--- src/rtl/rv_pipe_pkg.sv ---
// rtl/rv_pipe_pkg.sv - shared RV32 opcode, field and bubble constants for the fetch/X pipe
package rv_pipe_pkg;

    localparam logic [4:0] OP_R       = 5'b01100;
    localparam logic [4:0] OP_I_ARITH = 5'b00100;
    localparam logic [4:0] OP_I_LOAD  = 5'b00000;
    localparam logic [4:0] OP_S       = 5'b01000;
    localparam logic [4:0] OP_B       = 5'b11000;
    localparam logic [4:0] OP_JAL     = 5'b11011;
    localparam logic [4:0] OP_JALR    = 5'b11001;
    localparam logic [4:0] OP_LUI     = 5'b01101;
    localparam logic [4:0] OP_AUIPC   = 5'b00101;

    localparam logic [31:0] NOP_INST = 32'h0000_0013;

    localparam int OP_LSB  = 2;
    localparam int RD_LSB  = 7;
    localparam int RS1_LSB = 15;
    localparam int RS2_LSB = 20;

    function automatic logic uses_rs1(input logic [4:0] op);
        return (op == OP_R) || (op == OP_I_ARITH) || (op == OP_I_LOAD) ||
               (op == OP_S) || (op == OP_B) || (op == OP_JALR);
    endfunction

    function automatic logic uses_rs2(input logic [4:0] op);
        return (op == OP_R) || (op == OP_S) || (op == OP_B);
    endfunction

endpackage

--- src/rtl/load_use_detect.sv ---
// rtl/load_use_detect.sv - combinational load-use hazard check between F and X
module load_use_detect
    import rv_pipe_pkg::*;
(
    input  logic [31:0] inst_F,
    input  logic [31:0] inst_X,
    input  logic        x_valid,
    output logic        stall_F
);

    logic [4:0] op_f, op_x, rd_x, rs1_f, rs2_f;
    logic       hit_rs1, hit_rs2;

    assign op_f  = inst_F[OP_LSB  +: 5];
    assign op_x  = inst_X[OP_LSB  +: 5];
    assign rd_x  = inst_X[RD_LSB  +: 5];
    assign rs1_f = inst_F[RS1_LSB +: 5];
    assign rs2_f = inst_F[RS2_LSB +: 5];

    assign hit_rs1 = uses_rs1(op_f) && (rs1_f == rd_x);
    assign hit_rs2 = uses_rs2(op_f) && (rs2_f == rd_x);

    // A load to x0 never produces a value anyone waits for.
    assign stall_F = x_valid && (op_x == OP_I_LOAD) && (rd_x != 5'd0) && (hit_rs1 || hit_rs2);

endmodule

--- src/rtl/fetch_x_pipe.sv ---
// rtl/fetch_x_pipe.sv - fetch stage and F->X register; load-use interlock under LOAD_USE_STALL_EN
module fetch_x_pipe
    import rv_pipe_pkg::*;
#(
    parameter logic [31:0] RESET_PC = 32'h0000_0000,
    parameter logic [31:0] NOP      = NOP_INST
) (
    input  logic        clk,
    input  logic        rst,
    output logic [31:0] imem_addr,
    input  logic [31:0] imem_rdata,
    input  logic        hold,
    input  logic        pc_sel,
    input  logic [31:0] alu_out,
    output logic [31:0] inst_F,
    output logic [31:0] inst_X,
    output logic [31:0] pc_X,
    output logic        x_valid,
    output logic        stall_F
);

    logic [31:0] pc_f;

    assign imem_addr = pc_f;
    assign inst_F    = imem_rdata;

`ifdef LOAD_USE_STALL_EN
    load_use_detect u_load_use_detect (
        .inst_F  (inst_F),
        .inst_X  (inst_X),
        .x_valid (x_valid),
        .stall_F (stall_F)
    );
`else
    assign stall_F = 1'b0;
`endif

    // Redirect beats hold so a taken branch seen during a memory wait is not lost.
    always_ff @(posedge clk) begin
        if (rst) begin
            pc_f    <= RESET_PC;
            inst_X  <= NOP;
            pc_X    <= 32'h0;
            x_valid <= 1'b0;
        end else if (pc_sel) begin
            pc_f    <= alu_out & ~32'h1;
            inst_X  <= NOP;
            pc_X    <= 32'h0;
            x_valid <= 1'b0;
        end else if (hold) begin
            pc_f    <= pc_f;
        end else if (stall_F) begin
            inst_X  <= NOP;
            pc_X    <= 32'h0;
            x_valid <= 1'b0;
        end else begin
            pc_f    <= pc_f + 32'd4;
            inst_X  <= inst_F;
            pc_X    <= pc_f;
            x_valid <= 1'b1;
        end
    end

endmodule
--- config.mk ---
export PLATFORM = asap7
export DESIGN_NAME = fetch_x_pipe
export DESIGN_NICKNAME = d
export VERILOG_FILES = /design/src/rtl/rv_pipe_pkg.sv /design/src/rtl/load_use_detect.sv /design/src/rtl/fetch_x_pipe.sv
export SDC_FILE = /design/constraint.sdc
export NUM_CORES = 1
export LEC_CHECK = 0
export ABC_CLOCK_PERIOD_IN_PS = 580
export BUFFER_PORTS_ARGS = -buffer_cell BUFx2_ASAP7_75t_R
export CAP_MARGIN = 20
export CORE_MARGIN = 1.5
export CORE_UTILIZATION = 46
export CORNER = BC
export CTS_BUF_LIST = BUFx16f_ASAP7_75t_R
export CTS_CLUSTER_DIAMETER = 8
export DETAILED_ROUTE_END_ITERATION = 16
export GPL_TIMING_DRIVEN = 1
export PLACE_DENSITY = 0.84
export REMOVE_ABC_BUFFERS = 1
export SYNTH_ARGS = -nofsm -noshare
export SYNTH_HDL_FRONTEND = slang
export SYNTH_SLANG_ARGS = --single-unit
--- constraint.sdc ---
# times in ps, capacitances in fF
create_clock -name clk -period 580 [get_ports clk]
set_input_delay 116 -clock clk [delete_from_list [all_inputs] [get_ports clk]]
set_output_delay 116 -clock clk [all_outputs]
set_load 5 [all_outputs]
--- asap7_excerpts/config.mk ---
# Excerpt of asap7/config.mk
# The design's config.mk overrides what is set with ?=.
export DONT_USE_CELLS          = *x1p*_ASAP7* *xp*_ASAP7*
export DONT_USE_CELLS          += SDF* ICG*
export IO_PLACER_H             ?= M4
export IO_PLACER_V             ?= M5
export MIN_ROUTING_LAYER       ?= M2
export MIN_CLK_ROUTING_LAYER   ?= M4
export MAX_ROUTING_LAYER       ?= M7
--- asap7_excerpts/tech.lef ---
# Excerpt of asap7/lef/asap7_tech_1x_201209.lef
LAYER M2
  TYPE ROUTING ;
  DIRECTION HORIZONTAL ;
  WIDTH 0.018 ;
  PITCH 0.045 0.036 ;
END M2
LAYER M3
  TYPE ROUTING ;
  DIRECTION VERTICAL ;
  PITCH 0.036 ;
  WIDTH 0.018 ;
END M3
LAYER M4
  TYPE ROUTING ;
  DIRECTION HORIZONTAL ;
  PITCH 0.048 ;
  WIDTH 0.024 ;
END M4
LAYER M5
  TYPE ROUTING ;
  DIRECTION VERTICAL ;
  PITCH 0.048 ;
  WIDTH 0.024 ;
END M5
LAYER M6
  TYPE ROUTING ;
  DIRECTION HORIZONTAL ;
  PITCH 0.064 ;
  WIDTH 0.032 ;
END M6
LAYER M7
  TYPE ROUTING ;
  DIRECTION VERTICAL ;
  PITCH 0.064 ;
  WIDTH 0.032 ;
  TYPE ROUTING ;
  DIRECTION VERTICAL ;
END M7
# Excerpt of asap7/lef/asap7sc7p5t_28_R_1x_220121a.lef
SITE asap7sc7p5t
  CLASS CORE ;
  SIZE 0.054 BY 0.270 ;
END asap7sc7p5t
--- asap7_excerpts/setRC.tcl ---
# Excerpt of asap7/setRC.tcl
# Resistance in kohm and capacitance in fF, per um of wire. Final timing uses extracted values instead.
set_layer_rc -layer M2 -resistance 4.62311E-02 -capacitance 1.84542E-01
set_layer_rc -layer M3 -resistance 3.63251E-02 -capacitance 1.53955E-01
set_layer_rc -layer M4 -resistance 2.03083E-02 -capacitance 1.89434E-01
set_layer_rc -layer M5 -resistance 1.93005E-02 -capacitance 1.71593E-01
set_layer_rc -layer M6 -resistance 1.18619E-02 -capacitance 1.76146E-01
set_layer_rc -layer M7 -resistance 1.25311E-02 -capacitance 1.47030E-01
set_wire_rc -signal -resistance 3.23151E-02 -capacitance 1.73323E-01
set_wire_rc -clock -resistance 5.13971E-02 -capacitance 1.44549E-01
--- asap7_excerpts/cells.lib ---
/* Parts of the Liberty data used for synthesis and timing (excerpt, values as in the source). It
   holds, for a selection of cell families, the type with the most instances after synthesis (run
   1). It also covers part of the worst setup path after synthesis (run 1). Some of that path's arcs
   have their delay table, with only the index points near the path's slews and loads. Units and
   nominal conditions, the same in each file, are given once. Other cells, attributes and tables are
   omitted. */
/* asap7/lib/NLDM/asap7sc7p5t_INVBUF_RVT_FF_nldm_220122.lib.gz */
library (asap7sc7p5t_INVBUF_RVT_FF_nldm_211120) {
  delay_model : table_lookup;
  capacitive_load_unit (1,ff);
  leakage_power_unit : "1pW";
  time_unit : "1ps";
  voltage_unit : "1V";
  nom_temperature : 0;
  nom_voltage : 0.77;
  operating_conditions (PVT_0P77V_0C) {
    process : 1;
    temperature : 0;
    voltage : 0.77;
  }
  lu_table_template (delay_template_7x7_x1) {
    variable_1 : input_net_transition;
    variable_2 : total_output_net_capacitance;
  }
  cell (BUFx2_ASAP7_75t_R) {
    area : 0.0729;
    leakage_power () {
      value : 86.9786;
    }
    pin (Y) {
      direction : output;
      function : "A";
      timing () {
        related_pin : "A";
        timing_sense : positive_unate;
        timing_type : combinational;
        cell_fall (delay_template_7x7_x1) {
          index_1 ("5, 10, 20");
          index_2 ("1.44, 2.88, 5.76, 11.52");
          values ( \
            "13.3951, 15.6055, 19.421, 26.363", \
            "15.033, 17.2451, 21.0313, 27.9712", \
            "18.1586, 20.3794, 24.1683, 31.066" \
          );
        }
      }
    }
    pin (A) {
      direction : input;
      capacitance : 0.577042;
    }
  }
  cell (INVx1_ASAP7_75t_R) {
    area : 0.04374;
    leakage_power () {
      value : 32.6162;
    }
    pin (Y) {
      direction : output;
      function : "!A";
    }
    pin (A) {
      direction : input;
      capacitance : 0.683716;
    }
  }
}
/* asap7/lib/NLDM/asap7sc7p5t_SIMPLE_RVT_FF_nldm_211120.lib.gz */
library (asap7sc7p5t_SIMPLE_RVT_FF_nldm_250407) {
  cell (NAND2x1_ASAP7_75t_R) {
    area : 0.08748;
    cell_leakage_power : 73.0228;
    leakage_power () {
      value : 73.0228;
    }
    pin (Y) {
      direction : output;
      function : "(!A) + (!B)";
    }
    pin (A) {
      direction : input;
      capacitance : 1.07898;
    }
    pin (B) {
      direction : input;
      capacitance : 1.08055;
    }
  }
}
/* asap7/lib/NLDM/asap7sc7p5t_SEQ_RVT_FF_nldm_220123.lib */
library (asap7sc7p5t_SEQ_RVT_FF_nldm_220123) {
  cell (DFFHQNx1_ASAP7_75t_R) {
    area : 0.2916;
    leakage_power () {
      value : 150.698;
    }
    pin (QN) {
      direction : output;
      function : "IQN";
    }
    pin (CLK) {
      direction : input;
      capacitance : 0.52201;
    }
    pin (D) {
      direction : input;
      capacitance : 0.62135;
    }
    ff (IQN,IQNN) {
      clocked_on : "CLK";
      next_state : "!D";
    }
  }
}
---- The excerpt's cells in the synthesized netlist (run 1) ----
cells by type
  cell type                      count  area (um^2)
  INVx1                          99     4.330
  DFFHQNx1                       95     27.702
  NAND2x1                        69     6.036
  BUFx2                          69     5.030
  types not in the excerpt (30)  233    26.638
  total                          565    69.736

---- Slew, load and delay along the worst setup path after synthesis (run 1) ----
Ideal clock, no wire load.
start of the path
  path type ............................... in2out
  arrival at the input port ............... 116.0 ps
arc by arc
  cell type  arc   edges       input slew (ps)  load (fF)  arc delay (ps)
  BUFx2      A->Y  fall->fall  0.0              5.00       16.8
end of the path
  arrival time ............................ 132.8 ps
  data required time ...................... 464.0 ps
  slack ................................... 331.2 ps

==> results of run 1 <==
-- critical path, delay by kind of cell --
family                 cells  cell delay, ps
and+or+nand+nor            1              33
AOI/OAI and AO/OA          1              22
buffers and inverters      2              82
-- worst max path at each step --
| stage | slack, ps | startpoint | endpoint |
|---|---|---|---|
| 2_1_floorplan | 320 | pc_sel | inst_X[10]$_SDFFE_PP0N_ |
| 3_3_place_gp | 248 | pc_sel | pc_X[21]$_SDFFE_PP0N_ |
| 3_5_place_dp | 243 | pc_sel | pc_X[23]$_SDFFE_PP0N_ |
| 4_1_cts | 287 | pc_sel | inst_X[25]$_SDFFE_PP0N_ |
| 5_1_grt | 261 | pc_sel | inst_X[13]$_SDFFE_PP0N_ |
| 6_report | 253 | hold | inst_X[18]$_SDFFE_PP0N_ |
-- stage by stage --
stage	hold slack, ps	util [%]
floorplan	34.6	-
global placement	35.4	54.4
detailed placement	36.0	54.4
CTS	36.3	56.6
global route	37.9	56.6
finish	36.6	56.6
-- cell families after synthesis --
family,Yosys count
other,1
XOR/XNOR,4
AO/OA/AOI/OAI,140
buffers and inverters,173
AND/OR/NAND/NOR,152
flip-flops,95
-- final cells by class --
| type | instances | area share [%] |
|---|---|---|
| timing repair buffer | 195 | 17.0 |
| tie | 3 | 0.156 |
| clock buffer | 9 | 3.43 |
| clock inverter | 5 | 0.329 |
| tap | 90 | 3.11 |
| multi-input combinational | 296 | 38.0 |
| sequential | 95 | 32.9 |
| inverter | 99 | 5.14 |
-- per-layer routing --
| layer | global-route usage [%] | vias up |
|---|---|---|
| M2 | 17.2 | 2799 |
| M6 | 0 | 0 |
| M3 | 16.5 | 423 |
| M4 | 3.07 | 129 |
| M7 | 0 | - |
| M1 | - | 2128 |
| M5 | 4.19 | 0 |
-- sequential cells by signal (all words and copies together), names as in the netlist --
| register | count |
|---|---|
| pc_X | 31 |
| x_valid | 1 |
| inst_X | 32 |
| imem_addr | 31 |
-- power by group --
| group | switching (uW) | total [uW] | internal [uW] |
|---|---|---|---|
| logic | 65.3 | 114 | 48.3 |
| clock network | 98.0 | 241 | 143 |
| registers | 12.5 | 274 | 262 |
| total | 176 | 629 | 453 |
-- cells in the final DEF, fill, tap and decap left out, types with 4 or more instances in the layout --
| cell type | instances |
|---|---|
| AO32x1 | 12 |
| NOR2x1 | 9 |
| INVx1 | 100 |
| BUFx2 | 192 |
| OR4x1 | 23 |
| OAI22x1 | 4 |
| DFFHQNx1 | 95 |
| INVx2 | 4 |
| NAND2x1 | 69 |
| OA211x2 | 63 |
| AO22x1 | 11 |
| AND2x2 | 11 |
| AND3x1 | 6 |
| BUFx16f | 9 |
| OR2x2 | 10 |
| AOI21x1 | 4 |
| AO21x1 | 8 |
| OAI21x1 | 16 |
| AOI22x1 | 4 |
| OA31x2 | 6 |
| OA21x2 | 8 |
| OR3x1 | 15 |
| NOR3x1 | 4 |
==> results.md, run 1 <==
* Count of different cell masters after synthesis at 34
* Pre-CTS setup slack at 243 ps
* GR Overflow Total at 0
* Post-synth ARST share at 0%
* Height of the die at 15.3 um
* CTS buffer count at 9
* FF-to-FF Start: imem_addr[5]$_SDFFE_PP0P_
* Area grow syn2layout at 20.8%
* Final non-filler cell total at 792
* Power Density at 7470 mW/mm2
* Latest clock arrival within the worst-skew pair at 40 ps
* Root Buffer: BUFx16f
* FF-to-FF End: imem_addr[16]$_SDFFE_PP0P_
* Placed insts at 778
* Tcrit/Tclk final at 56.4%
* Synth Area per Inst at 0.123 um2
* Max_cap viols at 0
* # port buffers at 193
* CP Launch Type: primary input
* Post-Syn Area at 69.7 um2
* Worst vdd ir at 2.10 mV
* H-tree depth at 3
* Crit path setup slack, layout at 253 ps
* # rows at 45
* Share of the synthesized area in the top cell type at 39.7%
* Slew Viols, Final at 0
* Filler Cell Count at 769
* CTS Sinks at 95
* Tot GR Track Use at 8.37%
* Ys flop type: DFFHQNx1
* First-pass GRT wire length at 2500 um
* DRC viols at 0
* Pin count of the biggest net entering global routing at 80
* Final Skew at 5.72 ps
* Synth Register Bits at 95
* Core box area at 149 um2
* Syn Inst Count at 565
* Max FO, Critical Path at 79
* Multi-input gate area at 32.0 um2
* Worst-margin pin slew at 211 ps
* Share of layout cells above drive strength 1 at 44.2%
* Worst setup EP type: flop
* Clock period minus worst slack at 327 ps
* Hold path startpoint: x_valid$_SDFFE_PP0N_
* Post-CTS Hold Buffers at 0
* Area contributors post-synth: DFFHQNx1 (40%), OA211x2 (11%), NAND2x1 (8.7%)
* RSZ-0062 raised after global routing: false
* R2R cell count at 4
* Worst-path cell chain: BUFx3 > BUFx6f > NAND2x1 > OA211x2
* CP Data Arrival Time at 352 ps
* Worst path slowest cell: BUFx6f
* Crit-path max cell delay at 48 ps
* Final GP Congestion at 0.558
* Post-DP HPWL at 1260 um
* Main combinational cell family by area after synthesis: compound AO/OA/AOI/OAI gates
* M4 routed WL at 184 um
* Critical path class: primary input to flop
* Storage element area at 27.7 um2
* Area share of fa/ha/maj cells after synthesis at 0%
* Count leader, synth: INVx1
* Post-synthesis compound-gate area fraction at 24.7%
* Vias/cell at 6.92
* Clk pin slew, worst setup/hold paths at 9 ps
* Drt pass-1 iters at 4
* Hold Vio Cnt, Final at 0
* CTS resizes at 0
* WL final at 1660 um
* Final instance area at 84.3 um2
* Hold Path Depth at 1
* Wl on M2 at 588 um
* N_diodes at 0
* Final setup viols at 0
* DR iter-0 viols at 136
* Area after DPL at 81.1 um2
* R2r setup slk at 347 ps
* Clk buf depth at 2
* Total power at 629 uW
* Cell taking the most area after synthesis: DFFHQNx1
* Highest Signal Layer: M5
* Die Width at 15.3 um
* Relative slew slack at 34.1%
* Detail Route Antenna Nets at 0
* Die footprint at 234 um2
* TNS Setup at 0 ps
* Status: finished, final reports clean
* Hold EP: x_valid$_SDFFE_PP0N_
* Max Freq at 3.06 GHz
* Nets at 767
* Synth top cells by count: INVx1 (99), DFFHQNx1 (95), BUFx2 (69), NAND2x1 (69), OA211x2 (63)
* Register area share after synthesis at 39.7%
* Setup Fix Bufs, Post-CTS at 0
* Hold Path Class: flop to flop
* Xor/xnor share of the synthesized area at 0.941%
* Top Ports at 198
* Via count at 5479
* CTS tree: built
* Synth warn at 1
* Starting Density at 46.8%
* Routed len/inst at 2.10 um
* Critical Path RT at 606 ps
* M3 WL post-DR at 773 um
* Leak Pwr at 0.0508 uW
* Vias in the first global route at 5138
* Post-synthesis simple-gate area fraction at 20.2%
No activity file was read; power rests on OpenSTA's default activity.
==> run 2: changes to the inputs <==
--- a/config.mk
+++ b/config.mk
@@ -5,7 +5,7 @@
 export SDC_FILE = /design/constraint.sdc
 export NUM_CORES = 1
 export LEC_CHECK = 0
-export ABC_CLOCK_PERIOD_IN_PS = 580
+export ABC_CLOCK_PERIOD_IN_PS = 300
 export BUFFER_PORTS_ARGS = -buffer_cell BUFx2_ASAP7_75t_R
 export CAP_MARGIN = 20
 export CORE_MARGIN = 1.5
@@ -15,7 +15,7 @@
 export CTS_CLUSTER_DIAMETER = 8
 export DETAILED_ROUTE_END_ITERATION = 16
 export GPL_TIMING_DRIVEN = 1
-export PLACE_DENSITY = 0.84
+export PLACE_DENSITY = 0.87
 export REMOVE_ABC_BUFFERS = 1
 export SYNTH_ARGS = -nofsm -noshare
 export SYNTH_HDL_FRONTEND = slang
==> constraint.sdc (replaced) <==
# times in ps, capacitances in fF
create_clock -name clk -period 300 [get_ports clk]
set_input_delay 60 -clock clk [delete_from_list [all_inputs] [get_ports clk]]
set_output_delay 60 -clock clk [all_outputs]
set_load 5 [all_outputs]
==> results.md, run 2 (synthesis results as in run 1) <==
* Pin count of the biggest net entering global routing at 47
* CTS resizes at 0
* Worst setup EP type: flop
* Most common cell after layout, fill and taps aside: BUFx2
* FF-to-FF End: imem_addr[16]$_SDFFE_PP0P_
* Hold path startpoint: alu_out[24]
* Tcrit/Tclk final at 77.7%
* H-tree depth at 3
* Drt pass-1 iters at 3
* Max FO, Critical Path at 11
* First-pass GRT wire length at 2530 um
* Cell-internal power at 875 uW
* Leak Pwr at 0.0514 uW
* WHS at 35.0 ps
* Height of the die at 15.3 um
* Die Width at 15.3 um
* Worst-path cell chain: OR4x1 > OR4x1 > OR2x2 > AO32x1
* Status: finished, final reports clean
* Power Density at 14200 mW/mm2
* Clk pin slew, worst setup/hold paths at 9 ps
* Clk buf depth at 2
* Max_cap viols at 0
* # port buffers at 193
* Post-DP HPWL at 1270 um
* Hold Vio Cnt, Final at 0
* Relative slew slack at 68.2%
* WL final at 1640 um
* Final setup viols at 0
* Most used cell along the critical path: OR4x1
* Combinational share of power at 18.1%
* # rows at 45
* FF-to-FF Start: imem_addr[5]$_SDFFE_PP0P_
* R2r setup slk at 67 ps
* Worst-margin pin slew at 102 ps
* Die footprint at 234 um2
* Worst path slowest cell: OR4x1
* Clock power frac at 38.1%
* Routed len/inst at 2.05 um
* CP Data Arrival Time at 266 ps
* CTS buffer count at 9
* Hold Path Depth at 3
* Setup Fix Bufs, Post-CTS at 0
* N_diodes at 0
* Clock period minus worst slack at 233 ps
* Tot GR Track Use at 8.43%
* Most frequent cells in the layout: BUFx2 (192), INVx1 (101), DFFHQNx1 (95)
* Critical path class: flop to flop
* Nets at 775
* Detail Route Antenna Nets at 0
* Vias/cell at 6.83
* Worst vdd ir at 5.98 mV
* Vias in the first global route at 5054
* Critical Path Source: imem_addr[5]$_SDFFE_PP0P_
* Latest clock arrival within the worst-skew pair at 38 ps
* Max Freq at 4.29 GHz
* Post-CTS Hold Buffers at 0
* Reg with most FFs: inst_X
* Share of layout cells above drive strength 1 at 44.6%
* Hold Path Class: primary input to flop
* Hold EP: imem_addr[24]$_SDFFE_PP0P_
* Switching Fraction at 27.6%
* DR iter-0 viols at 123
* Critical Path RT at 333 ps
* R2R cell count at 4
* NetSw at 334 uW
* Core box area at 149 um2
* Final Skew at 2.75 ps
* CP Launch Type: flop
* Max FFs per register at 32
* TNS Setup at 0 ps
* Via count at 5460
* Final GP Congestion at 0.568
* Area grow syn2layout at 21.9%
* Top Ports at 198
* Root Buffer: BUFx16f
* Filler Cell Count at 829
* DRC viols at 0
* Sequential power share at 43.9%
* CTS Sinks at 95
* Crit-path max cell delay at 66 ps
* GR Overflow Total at 0
* Slew Viols, Final at 0
* CTS tree: built
* Starting Density at 46.8%
* RSZ-0062 raised after global routing: false
## run 2: changes by cell type in the layout (fill, tap and decap cells not counted), sizes merged
cell and delta:
BUF +8
## run 2: metrics by stage
stage | std cells | setup slack (ps) | power (uW) | cell area (um2) | utilization [%]
global route | 800 | 62.5 | 1240 | 85.0 | 57.1
global placement | 786 | 68.3 | 759 | 81.9 | 55.0
finish | 800 | 67.0 | 1210 | 85.0 | 57.1
floorplan | 493 | 83.1 | 656 | 64.2 | -
CTS | 800 | 68.6 | 1210 | 85.0 | 57.1
detailed placement | 786 | 68.0 | 761 | 81.9 | 55.0
## run 2: power by group through the flow
stage | sequential, uW | clock, uW | combinational [uW]
floorplan | 539 | 0 | 117
global placement | 541 | 0 | 218
detailed placement | 542 | 0 | 219
CTS | 531 | 464 | 220
global route | 531 | 477 | 228
finish | 530 | 460 | 218
## run 2: final cells by class
class / instances / area, um2 / share of cell area, %
repair buffers: 203 / 15.1 / 17.7
clock inverters: 5 / 0.262 / 0.309
multi-input cells: 296 / 32.0 / 37.6
tie cells: 3 / 0.131 / 0.154
inverters: 99 / 4.33 / 5.09
flip-flops and latches: 95 / 27.7 / 32.6
clock buffers: 9 / 2.89 / 3.40
well taps: 90 / 2.62 / 3.09
## run 2: worst max-delay path by stage
stage / endpoint / slack (ps)
floorplan: imem_addr[16]$_SDFFE_PP0P_ / 83
global placement: imem_addr[16]$_SDFFE_PP0P_ / 68
detailed placement: imem_addr[16]$_SDFFE_PP0P_ / 68
CTS: imem_addr[16]$_SDFFE_PP0P_ / 69
global route: imem_addr[16]$_SDFFE_PP0P_ / 63
finish: imem_addr[16]$_SDFFE_PP0P_ / 67
## run 2: critical path, delay by kind of cell (launching register included)
kind	cells	cell delay, ps
DFF	1	48
and+or+nand+nor	3	154
AOI/OAI and AO/OA	1	22
## run 2: routing by layer
layer / up-vias / routed length (um) / track usage [%]
M1: 2144 / - / -
M2: 2788 / 620 / 18.7
M3: 407 / 718 / 15.6
M4: 119 / 171 / 2.69
M5: 2 / 128 / 4.38
M6: 0 / 0 / 0
M7: - / 0 / 0
